## config.mk

```make
export PLATFORM = ihp-sg13g2
export DESIGN_NAME = icw_sequencer_flat
export DESIGN_NICKNAME = d
export VERILOG_FILES = /design/src/rtl/icw_sequencer_if.sv /design/src/rtl/icw_sequencer.sv /design/src/flat_wrapper.sv
export SDC_FILE = /design/constraint.sdc
export NUM_CORES = 1
export LEC_CHECK = 0
export BUFFER_PORTS_ARGS = -buffer_cell sg13g2_buf_1
export CORE_MARGIN = 20
export CORE_UTILIZATION = 48
export CTS_CLUSTER_SIZE = 4
export DETAILED_ROUTE_END_ITERATION = 7
export PLACE_DENSITY = 0.86
export SYNTH_ARGS = -nofsm -noshare
export SYNTH_HDL_FRONTEND = slang
export SYNTH_SLANG_ARGS = --single-unit
```

## constraint.sdc

```tcl
create_clock -name clock -period 0.8 [get_ports clock]
set_input_delay 0.08 -clock clock [delete_from_list [all_inputs] [get_ports clock]]
set_output_delay 0.08 -clock clock [all_outputs]
set_load 0.01 [all_outputs]
```

## src/rtl/icw_sequencer_if.sv

```systemverilog
// Write-strobe/data bundle from the 8259A bus and read-write decoder into the ICW sequencer.
interface icw_sequencer_if;
    logic       write_initial_command_word_1;
    logic       write_odd_address;
    logic [7:0] internal_data_bus;

    modport master (
        output write_initial_command_word_1,
        output write_odd_address,
        output internal_data_bus
    );

    modport slave (
        input  write_initial_command_word_1,
        input  write_odd_address,
        input  internal_data_bus
    );
endinterface

```

## src/rtl/icw_sequencer.sv

```systemverilog
// 8259A initialization-command-word sequencer: captures ICW1..ICW4, then forwards odd writes as OCW1.
// Optional macro ICW_CASCADE_EN enables the ICW3 step and cascade outputs.
module icw_sequencer #(
    parameter int CASCADE_LINES    = 8,
    parameter int CASCADE_ID_WIDTH = 3
) (
    input  logic                        clock,
    input  logic                        reset_n,
    icw_sequencer_if.slave              bus,
    output logic [10:0]                 interrupt_vector_address,
    output logic                        level_or_edge_triggered_config,
    output logic                        call_address_interval_4_or_8_config,
    output logic                        single_or_cascade_config,
    output logic                        set_icw4_config,
    output logic [CASCADE_LINES-1:0]    cascade_device_config,
    output logic [CASCADE_ID_WIDTH-1:0] slave_id,
    output logic                        microprocessor_mode_config,
    output logic                        auto_eoi_config,
    output logic                        buffered_mode_config,
    output logic                        buffered_master_or_slave_config,
    output logic                        special_fully_nested_config,
    output logic                        initialization_clear,
    output logic                        initialization_done,
    output logic                        write_operation_control_word_1
);

    typedef enum logic [2:0] {
        IDLE,
        EXPECT_ICW2,
`ifdef ICW_CASCADE_EN
        EXPECT_ICW3,
`endif
        EXPECT_ICW4,
        READY
    } state_t;

    state_t     state_q, state_d;
    logic [7:0] vec_hi_q, vec_hi_d;
    logic [2:0] vec_lo_q, vec_lo_d;
    logic       ltim_q, ltim_d;
    logic       adi_q, adi_d;
    logic       ic4_q, ic4_d;
    logic       upm_q, upm_d;
    logic       aeoi_q, aeoi_d;
    logic       ms_q, ms_d;
    logic       buf_q, buf_d;
    logic       sfnm_q, sfnm_d;
    logic       clr_q, clr_d;
    logic       ocw1_q, ocw1_d;
`ifdef ICW_CASCADE_EN
    logic                     sngl_q, sngl_d;
    logic [CASCADE_LINES-1:0] casc_q, casc_d;
`endif

    logic [7:0] data;
    assign data = bus.internal_data_bus;

    always_ff @(posedge clock or negedge reset_n) begin
        if (!reset_n) begin
            state_q  <= IDLE;
            vec_hi_q <= '0;
            vec_lo_q <= '0;
            ltim_q   <= 1'b0;
            adi_q    <= 1'b0;
            ic4_q    <= 1'b0;
            upm_q    <= 1'b0;
            aeoi_q   <= 1'b0;
            ms_q     <= 1'b0;
            buf_q    <= 1'b0;
            sfnm_q   <= 1'b0;
            clr_q    <= 1'b0;
            ocw1_q   <= 1'b0;
`ifdef ICW_CASCADE_EN
            sngl_q   <= 1'b0;
            casc_q   <= '0;
`endif
        end else begin
            state_q  <= state_d;
            vec_hi_q <= vec_hi_d;
            vec_lo_q <= vec_lo_d;
            ltim_q   <= ltim_d;
            adi_q    <= adi_d;
            ic4_q    <= ic4_d;
            upm_q    <= upm_d;
            aeoi_q   <= aeoi_d;
            ms_q     <= ms_d;
            buf_q    <= buf_d;
            sfnm_q   <= sfnm_d;
            clr_q    <= clr_d;
            ocw1_q   <= ocw1_d;
`ifdef ICW_CASCADE_EN
            sngl_q   <= sngl_d;
            casc_q   <= casc_d;
`endif
        end
    end

    always_comb begin
        state_d  = state_q;
        vec_hi_d = vec_hi_q;
        vec_lo_d = vec_lo_q;
        ltim_d   = ltim_q;
        adi_d    = adi_q;
        ic4_d    = ic4_q;
        upm_d    = upm_q;
        aeoi_d   = aeoi_q;
        ms_d     = ms_q;
        buf_d    = buf_q;
        sfnm_d   = sfnm_q;
        clr_d    = 1'b0;
        ocw1_d   = 1'b0;
`ifdef ICW_CASCADE_EN
        sngl_d   = sngl_q;
        casc_d   = casc_q;
`endif
        // ICW1 takes priority over a simultaneous odd write, which is dropped.
        if (bus.write_initial_command_word_1) begin
            vec_lo_d = data[7:5];
            ltim_d   = data[3];
            adi_d    = data[2];
            ic4_d    = data[0];
            vec_hi_d = '0;
            upm_d    = 1'b0;
            aeoi_d   = 1'b0;
            ms_d     = 1'b0;
            buf_d    = 1'b0;
            sfnm_d   = 1'b0;
            clr_d    = 1'b1;
            state_d  = EXPECT_ICW2;
`ifdef ICW_CASCADE_EN
            sngl_d   = data[1];
            casc_d   = '0;
`endif
        end else if (bus.write_odd_address) begin
            case (state_q)
                EXPECT_ICW2: begin
                    vec_hi_d = data;
`ifdef ICW_CASCADE_EN
                    if (!sngl_q)
                        state_d = EXPECT_ICW3;
                    else
`endif
                    if (ic4_q)
                        state_d = EXPECT_ICW4;
                    else
                        state_d = READY;
                end
`ifdef ICW_CASCADE_EN
                EXPECT_ICW3: begin
                    casc_d  = CASCADE_LINES'(data);
                    state_d = ic4_q ? EXPECT_ICW4 : READY;
                end
`endif
                EXPECT_ICW4: begin
                    upm_d   = data[0];
                    aeoi_d  = data[1];
                    ms_d    = data[2];
                    buf_d   = data[3];
                    sfnm_d  = data[4];
                    state_d = READY;
                end
                READY:   ocw1_d = 1'b1;
                default: ;
            endcase
        end
    end

    assign interrupt_vector_address            = {vec_hi_q, vec_lo_q};
    assign level_or_edge_triggered_config      = ltim_q;
    assign call_address_interval_4_or_8_config = adi_q;
    assign set_icw4_config                     = ic4_q;
    assign microprocessor_mode_config          = upm_q;
    assign auto_eoi_config                     = aeoi_q;
    assign buffered_master_or_slave_config     = ms_q;
    assign buffered_mode_config                = buf_q;
    assign special_fully_nested_config         = sfnm_q;
    assign initialization_clear                = clr_q;
    assign initialization_done                 = (state_q == READY);
    assign write_operation_control_word_1      = ocw1_q;
`ifdef ICW_CASCADE_EN
    assign single_or_cascade_config            = sngl_q;
    assign cascade_device_config               = casc_q;
    assign slave_id                            = casc_q[CASCADE_ID_WIDTH-1:0];
`else
    assign single_or_cascade_config            = 1'b1;
    assign cascade_device_config               = '0;
    assign slave_id                            = '0;
`endif

endmodule

```

## src/flat_wrapper.sv

```systemverilog
// flat-port wrapper written by rule: the top's interface ports become plain ports
module icw_sequencer_flat 
#(
    parameter int CASCADE_LINES    = 8,
    parameter int CASCADE_ID_WIDTH = 3
)
  (clock, reset_n, interrupt_vector_address, level_or_edge_triggered_config, call_address_interval_4_or_8_config, single_or_cascade_config, set_icw4_config, cascade_device_config, slave_id, microprocessor_mode_config, auto_eoi_config, buffered_mode_config, buffered_master_or_slave_config, special_fully_nested_config, initialization_clear, initialization_done, write_operation_control_word_1, bus_write_initial_command_word_1, bus_write_odd_address, bus_internal_data_bus);
  icw_sequencer_if bus_i ();
  input  logic clock;
  input  logic reset_n;
  output logic [10:0] interrupt_vector_address;
  output logic level_or_edge_triggered_config;
  output logic call_address_interval_4_or_8_config;
  output logic single_or_cascade_config;
  output logic set_icw4_config;
  output logic [CASCADE_LINES-1:0] cascade_device_config;
  output logic [CASCADE_ID_WIDTH-1:0] slave_id;
  output logic microprocessor_mode_config;
  output logic auto_eoi_config;
  output logic buffered_mode_config;
  output logic buffered_master_or_slave_config;
  output logic special_fully_nested_config;
  output logic initialization_clear;
  output logic initialization_done;
  output logic write_operation_control_word_1;
  input wire logic [$bits(bus_i.write_initial_command_word_1)-1:0] bus_write_initial_command_word_1;
  input wire logic [$bits(bus_i.write_odd_address)-1:0] bus_write_odd_address;
  input wire logic [$bits(bus_i.internal_data_bus)-1:0] bus_internal_data_bus;
  assign bus_i.write_initial_command_word_1 = bus_write_initial_command_word_1;
  assign bus_i.write_odd_address = bus_write_odd_address;
  assign bus_i.internal_data_bus = bus_internal_data_bus;
  icw_sequencer #(.CASCADE_LINES(CASCADE_LINES), .CASCADE_ID_WIDTH(CASCADE_ID_WIDTH)) u_core (.clock(clock), .reset_n(reset_n), .bus(bus_i), .interrupt_vector_address(interrupt_vector_address), .level_or_edge_triggered_config(level_or_edge_triggered_config), .call_address_interval_4_or_8_config(call_address_interval_4_or_8_config), .single_or_cascade_config(single_or_cascade_config), .set_icw4_config(set_icw4_config), .cascade_device_config(cascade_device_config), .slave_id(slave_id), .microprocessor_mode_config(microprocessor_mode_config), .auto_eoi_config(auto_eoi_config), .buffered_mode_config(buffered_mode_config), .buffered_master_or_slave_config(buffered_master_or_slave_config), .special_fully_nested_config(special_fully_nested_config), .initialization_clear(initialization_clear), .initialization_done(initialization_done), .write_operation_control_word_1(write_operation_control_word_1));
endmodule
```

---- Word level (Yosys, flattened, before mapping) ----
Cells that the tools add are included.
word-level totals
  RAM bits ................................ 0
  input bits .............................. 12
  bits in registers ....................... 24
  latch bits .............................. 0
  memories kept ........................... 0
  bits in read-only memories .............. 0
operators by class
  magnitude comparators ................... 0
  add/sub/neg operators ................... 0
  div/mod/pow operators ................... 0
  $mul .................................... 0
  equality and inequality tests ........... 3
  bitwise logic cells ..................... 0
  reductions and logical operators ........ 7
  shift operators ......................... 0
  multiplexer cells ....................... 26
operators with widths
  operator                                                                count
  8-bit 2-to-1 mux                                                        3
  1-bit 2-to-1 mux                                                        20
  3-bit by 2-bit equality test with 1-bit output (second input constant)  2
  3-bit 2-to-1 mux                                                        2
  3-bit one-hot mux with 2 select lines                                   1
  2-bit AND reduction                                                     3
  2-bit nonzero test                                                      3
  3-bit by 1-bit equality test with 1-bit output (second input constant)  1
  3-bit nonzero test                                                      1

---- Logic depth before layout (Yosys ltp) ----
Gate-level depths: netlist of run 1.
  depth after elaboration ................. 4
  depth in mapped cells ................... 3
  mapped depth without buffers ............ 2

---- Least setup slack after synthesis of run 1 ----
Ideal clock, no wire load.
  path type ............................... register to register
  start ................................... register u_core.state_q[1]
  end ..................................... register u_core.vec_hi_q[0]
  buffers on the path ..................... 1
  library setup time ...................... 0.122 ns
  arrival ................................. 0.552 ns
  required time ........................... 0.678 ns
  stages on the path, launching flop included .. 4
  slack ................................... 0.126 ns
  clock period less this slack ............ 0.674 ns
  cells stage by stage .................... dfrbpq_1 nand3b_1 buf_4 mux2_1
between the ends
  word-level cells in the longest chain between the ends .. 3
ends and longest elaborated chain
  item                                            line                  RTL
  start: declaration                              icw_sequencer.sv:37   state_t state_q, state_d;
  start signal: assignment                        icw_sequencer.sv:78   state_q <= state_d;
  3-bit by 1-bit equality test with 1-bit output  icw_sequencer.sv:135  case (state_q)
  2-bit nonzero test (no source line)             n/a
  2-bit AND reduction (no source line)            n/a
  end signal: assignment                          icw_sequencer.sv:79   vec_hi_q <= vec_hi_d;
  end: declaration                                icw_sequencer.sv:38   logic [7:0] vec_hi_q, vec_hi_d;
No other way between the ends.
A chain may end at the register's enable or synchronous reset.

---- Final worst setup path of run 1 ----
  start ................................... register u_core.state_q[0]
  end ..................................... output initialization_done
between the ends
  word-level cells in the longest chain between the ends .. 1
ends and longest elaborated chain
  item                                            line                  RTL
  3-bit by 2-bit equality test with 1-bit output  icw_sequencer.sv:178  assign initialization_done = (state_q == READY);
  end: declaration                                flat_wrapper.sv:24    output logic initialization_done;
No other way between the ends.

==> qor.yml, run 1 <==
outcome:
  status: "completed"
clock_tree:
  clockRootBuffer: "buf_2"
  cts.sinks: 23
  path_clk_slew_ns: 0.06
  clock_latency_ns: 0.19
  h-tree-depth: 2
  cts_tree: "done"
  clockBufferDepth: 2
  ctsHoldBuffers: 0
  cts_buffers: 5
placement:
  post_dp_cell_area_um2: 2200
  io_buffers: 33
  hpwl_um: 2890
  gp_congestion: 0.503
cells_and_area:
  seqCellArea_um2: 1130
  fin_util_pct: 59.7
  n_antenna_cell: 0
  fin_nets: 151
  multi_input_area_um2: 630
  layout_common_cells: "buf_1, nor2b_1, dfrbpq_1, mux2_1, buf_2"
  nFillCells: 206
  final_common_cell: "buf_1"
  syn2layout_area_growth_pct: 18.0
  final_area_um2: 2270
  drive_gt1_share_pct: 12.3
worst_setup_path:
  cp-start-kind: "flop"
  worstPathRequired_ns: 0.72
  criticalPathCategory: "flop to primary output"
  crit_arrival_ns: 0.66
  crit_fanout: 4
  end_kind: "primary output"
logic_synthesis:
  synth-seq-cells: 23
  yosys_warnings: 1
  ys_types: 15
  synth-simple-area-share_pct: 13.4
  synth_xor_area_share_pct: 0
  synth-seq-area-share_pct: 58.6
  synth_comb_area_leader: "multiplexers"
  avgSynthCellArea_um2: 20.7
  synthesis.area_um2: 1920
  synth_compound_area_share_pct: 1.42
  synthCells: 93
  synth_mux_area_share_pct: 17.9
floorplanning:
  core_um2: 3800
  die_width_um: 103
  die_h_um: 103
  dieArea_um2: 10700
  io_pins: 46
  start_util_pct: 50.6
  tap-cell-count: 0
  fp-row-count: 16
timing:
  slew_viol_final: 0
  relSlewSlack_pct: 94.2
  final-setup-viol-count: 0
  setup_tns_ns: 0
  drv_fanout: 0
  final_hold_viol_count: 0
  fmax_mhz: 1360
  timing.final.crit_share_pct: 92.2
  tightest_slew_ns: 0.145
  rsz0062_at_grt: "no"
  layout_min_cycle_time_ns: 0.738
  fin_skew_ns: 0.00419
detailed_routing:
  drt-metal2-wl_um: 2020
  drtIter0Drc: 18
  wl_um: 3510
  drc: 0
  vias: 699
  avgRoutedWirePerCell_um: 25.5
  metal4RoutedLength_um: 25
  viasPerCell: 5.07
  drt_first_pass_iters: 4
  dr_wl_metal3_um: 1470
  detail-route-antenna-nets: 0
power:
  power_frac_comb_pct: 10.6
  leakagePower_uw: 0.105
  p_int_uw: 1870
  switching_power_uw: 359
  power.density_nw_per_um2: 980
  p_clk_share_pct: 15.7
  ir_drop_mv: 2.58
  netSwitchingFraction_pct: 16.1
  p_seq_share_pct: 73.6
global_routing:
  grt_pass1_vias: 789
  grt_max_degree: 9
  antenna_found_initial: 0
  grt_pass1_wl_um: 5320
  grt-ovfl-total: 0
  grtUsageTotal_pct: 4.80
hold_path:
  hp-class: "input pin to flop"
flow_run:
  drv_cap: 0
==> stage by stage <==
stage	power, uW	hold WS, ns	setup slack, ns	instances
after floorplan	1810	0.112	0.126	103
after global placement	1890	0.287	0.0426	131
after detailed placement	1900	0.287	0.0322	131
after CTS	2230	0.0783	0.00834	137
after global routing	2290	0.0746	0.00219	138
final	2230	0.0854	0.0620	138
==> metal layers <==
layer   vias to the layer above  part of all wire (%)  track usage (%)
Metal1                      389                     -                -
Metal4                        0                  0.71                0
Metal2                      304                    58             12.7
Metal5                        -                     0                0
Metal3                        6                    42             7.23
==> sequential cells by signal, summed over array words and instances (netlist names) <==
name,count
u_core.set_icw4_config,1
u_core.state_q,2
u_core.buffered_master_or_slave_config,1
u_core.vec_lo_q,3
u_core.write_operation_control_word_1,1
u_core.vec_hi_q,8
u_core.microprocessor_mode_config,1
u_core.special_fully_nested_config,1
u_core.level_or_edge_triggered_config,1
u_core.initialization_clear,1
u_core.call_address_interval_4_or_8_config,1
u_core.buffered_mode_config,1
u_core.auto_eoi_config,1
==> power by group through the flow <==
| stage | clock [uW] | combinational [uW] | sequential (uW) |
|---|---|---|---|
| floorplan | 0 | 135 | 1680 |
| finish | 350 | 237 | 1640 |
| global placement | 0 | 229 | 1660 |
| CTS | 361 | 238 | 1640 |
| global route | 392 | 261 | 1640 |
| detailed placement | 0 | 235 | 1660 |
==> path summary, 6_finish.rpt <==
kind / start / to / slack, ns / depth (start not counted)
worst max-delay path: u_core.state_q[0] / initialization_done / 0.06 / 3
worst min-delay path: bus_internal_data_bus[7] / u_core.vec_lo_q[2] / 0.09 / 2
worst max register to register: u_core.state_q[1] / u_core.vec_hi_q[5] / 0.06 / 3
worst min register to register: u_core.vec_lo_q[2] / u_core.vec_lo_q[2] / 0.33 / 1
max in group asynchronous: reset_n / u_core.level_or_edge_triggered_config / 0.44 / 2
min in group asynchronous: reset_n / u_core.special_fully_nested_config / 0.16 / 1
==> synth_stat cells (all sizes together) <==
library cell,count,area [um2]
a21oi,2,18.1
tiehi,1,7.26
mux2,19,345
o21ai,1,9.07
and2,2,18.1
nor2,1,7.26
inv,2,10.9
buf,17,142
tielo,1,7.26
dfrbpq,23,1130
and4,1,16.3
nor2b,21,191
nand3b,2,25.4
==> worst max-delay path, stage by stage (launching register included) <==
cell	delay, ns
dfrbpq_2	0.21
buf_2	0.09
and2_1	0.09
buf_2	0.08
==> area by class of cell <==
cell class / count / area share (%)
clock buffers: 5 / 2.00
clock inverters: 1 / 0.240
inverters: 2 / 0.480
multi-input cells: 49 / 27.7
flip-flops and latches: 23 / 49.8
tie cells: 12 / 3.84
repair buffers: 46 / 15.9
==> logic make-up (layout without fill, tap and decap cells) <==
group,count (synthesis),count (layout)
mux,19,19
other cells,2,12
simple gates,27,27
buf+inv,19,54
compound gates,3,3
flops,23,23
==> timing repair <==
item	4_1_cts	5_1_grt
cloned	0	0
setup buffers	0	1
setup endpoints to repair	1	6
resized for setup	1	4
Note: power is estimated with default switching activity, not from simulation.
==> inputs of run 2 (changes only) <==
--- a/config.mk
+++ b/config.mk
@@ -5,12 +5,13 @@
 export SDC_FILE = /design/constraint.sdc
 export NUM_CORES = 1
 export LEC_CHECK = 0
+export ABC_CLOCK_PERIOD_IN_PS = 800
 export BUFFER_PORTS_ARGS = -buffer_cell sg13g2_buf_1
 export CORE_MARGIN = 20
-export CORE_UTILIZATION = 48
+export CORE_UTILIZATION = 49
 export CTS_CLUSTER_SIZE = 4
 export DETAILED_ROUTE_END_ITERATION = 7
-export PLACE_DENSITY = 0.86
+export PLACE_DENSITY = 0.88
 export SYNTH_ARGS = -nofsm -noshare
 export SYNTH_HDL_FRONTEND = slang
 export SYNTH_SLANG_ARGS = --single-unit
==> qor.yml, run 2 (synthesized netlist as in run 1, its figures left out) <==
power:
  power.density_nw_per_um2: 979
  p_seq_share_pct: 73.4
  leakagePower_uw: 0.0914
  power_frac_comb_pct: 11.0
  netSwitchingFraction_pct: 16.2
  ir_drop_mv: 3.55
  switching_power_uw: 361
  p_int_uw: 1870
  p_clk_share_pct: 15.6
clock_tree:
  clock_latency_ns: 0.19
  clockBufferDepth: 2
  cts_tree: "done"
  cts_buffers: 5
  ctsHoldBuffers: 0
  path_clk_slew_ns: 0.07
  cts.sinks: 23
  clockRootBuffer: "buf_2"
  h-tree-depth: 2
detailed_routing:
  detail-route-antenna-nets: 0
  wl_um: 3420
  drt_first_pass_iters: 3
  drc: 0
  viasPerCell: 4.95
  drtIter0Drc: 31
  vias: 673
  avgRoutedWirePerCell_um: 25.2
placement:
  dp_slack_ns: 0.0180
  hpwl_um: 2830
  io_buffers: 33
  gp_congestion: 0.533
timing:
  timing.final.crit_share_pct: 94.7
  fin_ws_ns: 0.0427
  final_hold_viol_count: 0
  fmax_mhz: 1320
  layout_min_cycle_time_ns: 0.757
  drv_fanout: 0
  final-setup-viol-count: 0
  slew_viol_final: 0
  tightest_slew_ns: 0.194
  setup_tns_ns: 0
  relSlewSlack_pct: 92.3
  fin_skew_ns: 0.00499
worst_setup_path:
  slowest_delay_ns: 0.21
  crit_fanout: 4
  criticalPathCategory: "flop to primary output"
  worst_path_max_delay_cell: "dfrbpq_2"
  worstPathRequired_ns: 0.72
  cp-start-kind: "flop"
  end_kind: "primary output"
  timing.critical_path.cells: "buf_2 > and2_1 > buf_2"
  crit_arrival_ns: 0.68
  path_common_cell: "buf_2"
global_routing:
  grt-ovfl-total: 0
  grtUsageTotal_pct: 4.67
  grt_pass1_vias: 753
  antenna_found_initial: 0
  grt_pass1_wl_um: 5180
  grt_max_degree: 9
cells_and_area:
  drive_gt1_share_pct: 12.5
  fin_nets: 149
  n_antenna_cell: 0
  largest_reg_flops: 8
  final_common_cell: "buf_1"
  top_register: "u_core.vec_hi_q"
  nFillCells: 179
  layout_common_cells: "buf_1, nor2b_1, dfrbpq_1, mux2_1"
  syn2layout_area_growth_pct: 18.5
  largestRegisters: "u_core.vec_hi_q x8, u_core.vec_lo_q x3, u_core.state_q x2"
floorplanning:
  die_h_um: 103
  io_pins: 46
  die_width_um: 103
  fp-row-count: 15
  start_util_pct: 54.4
  dieArea_um2: 10500
  core_um2: 3540
  tap-cell-count: 0
hold_path:
  hp-class: "input pin to flop"
flow_run:
  drv_cap: 0
outcome:
  status: "completed"
run 2: changes by cell type in the layout (fill, tap and decap cells not counted), sizes merged:
cell,delta
buf,-2
run 2: worst paths after layout:
kind                                          start                                         end  slack (ns)  cells after the start
setup reg to reg                  u_core.state_q[1]                          u_core.vec_hi_q[1]        0.05                      3
max in group asynchronous                   reset_n                          u_core.vec_lo_q[2]        0.41                      2
min in group asynchronous                   reset_n                           u_core.state_q[1]        0.15                      1
hold / removal             bus_internal_data_bus[2]  u_core.call_address_interval_4_or_8_config        0.09                      2
setup / recovery                  u_core.state_q[1]                         initialization_done        0.04                      3
hold reg to reg                  u_core.vec_lo_q[0]                          u_core.vec_lo_q[0]        0.32                      1
run 2: what timing repair did:
item,4_1_cts,5_1_grt
hold endpoints to repair,0,0
setup endpoints to repair,1,2
setup buffers,0,0
resized for setup,1,5
run 2: worst max-delay path: cells and delay by family, from the launching register on:
family                 cells  cell delay (ns)
AND/OR/NAND/NOR            1             0.10
buffers and inverters      2             0.19
flip-flops                 1             0.21
run 2: cell type report:
cell class / count / area [um2] / share of cell area (%)
Clock inverter: 1 / 5.44 / 0.239
Clock buffer: 5 / 45.4 / 1.99
Sequential cell: 23 / 1130 / 49.6
Inverter: 2 / 10.9 / 0.478
Timing Repair Buffer: 44 / 370 / 16.2
Tie cell: 12 / 87.1 / 3.82
Multi-Input combinational cell: 49 / 630 / 27.6
run 2: power groups by stage:
| stage | clock network (uW) | registers (uW) | logic (uW) |
|---|---|---|---|
| after floorplan | 0 | 1680 | 135 |
| after global placement | 0 | 1660 | 236 |
| after detailed placement | 0 | 1660 | 243 |
| after CTS | 356 | 1640 | 245 |
| after global routing | 390 | 1640 | 271 |
| final | 349 | 1640 | 245 |
run 2: per-stage QoR:
step           cell area (um2)  total power [uW]  cells  hold slack [ns]  utilization, %
3_3_place_gp              2220              1900    130            0.281            62.7
6_report                  2280              2230    136           0.0912            64.4
2_1_floorplan             2000              1810    103            0.112               -
4_1_cts                   2270              2240    136           0.0856            64.2
5_1_grt                   2280              2300    136           0.0760            64.4
3_5_place_dp              2220              1910    130            0.289            62.7
run 2: routing by layer:
layer / track usage (%) / routed length [um] / up-vias
Metal1: - / - / 382
Metal2: 11.1 / 1740 / 289
Metal3: 8.00 / 1680 / 2
Metal4: 0 / 2 / 0
Metal5: 0 / 0 / -
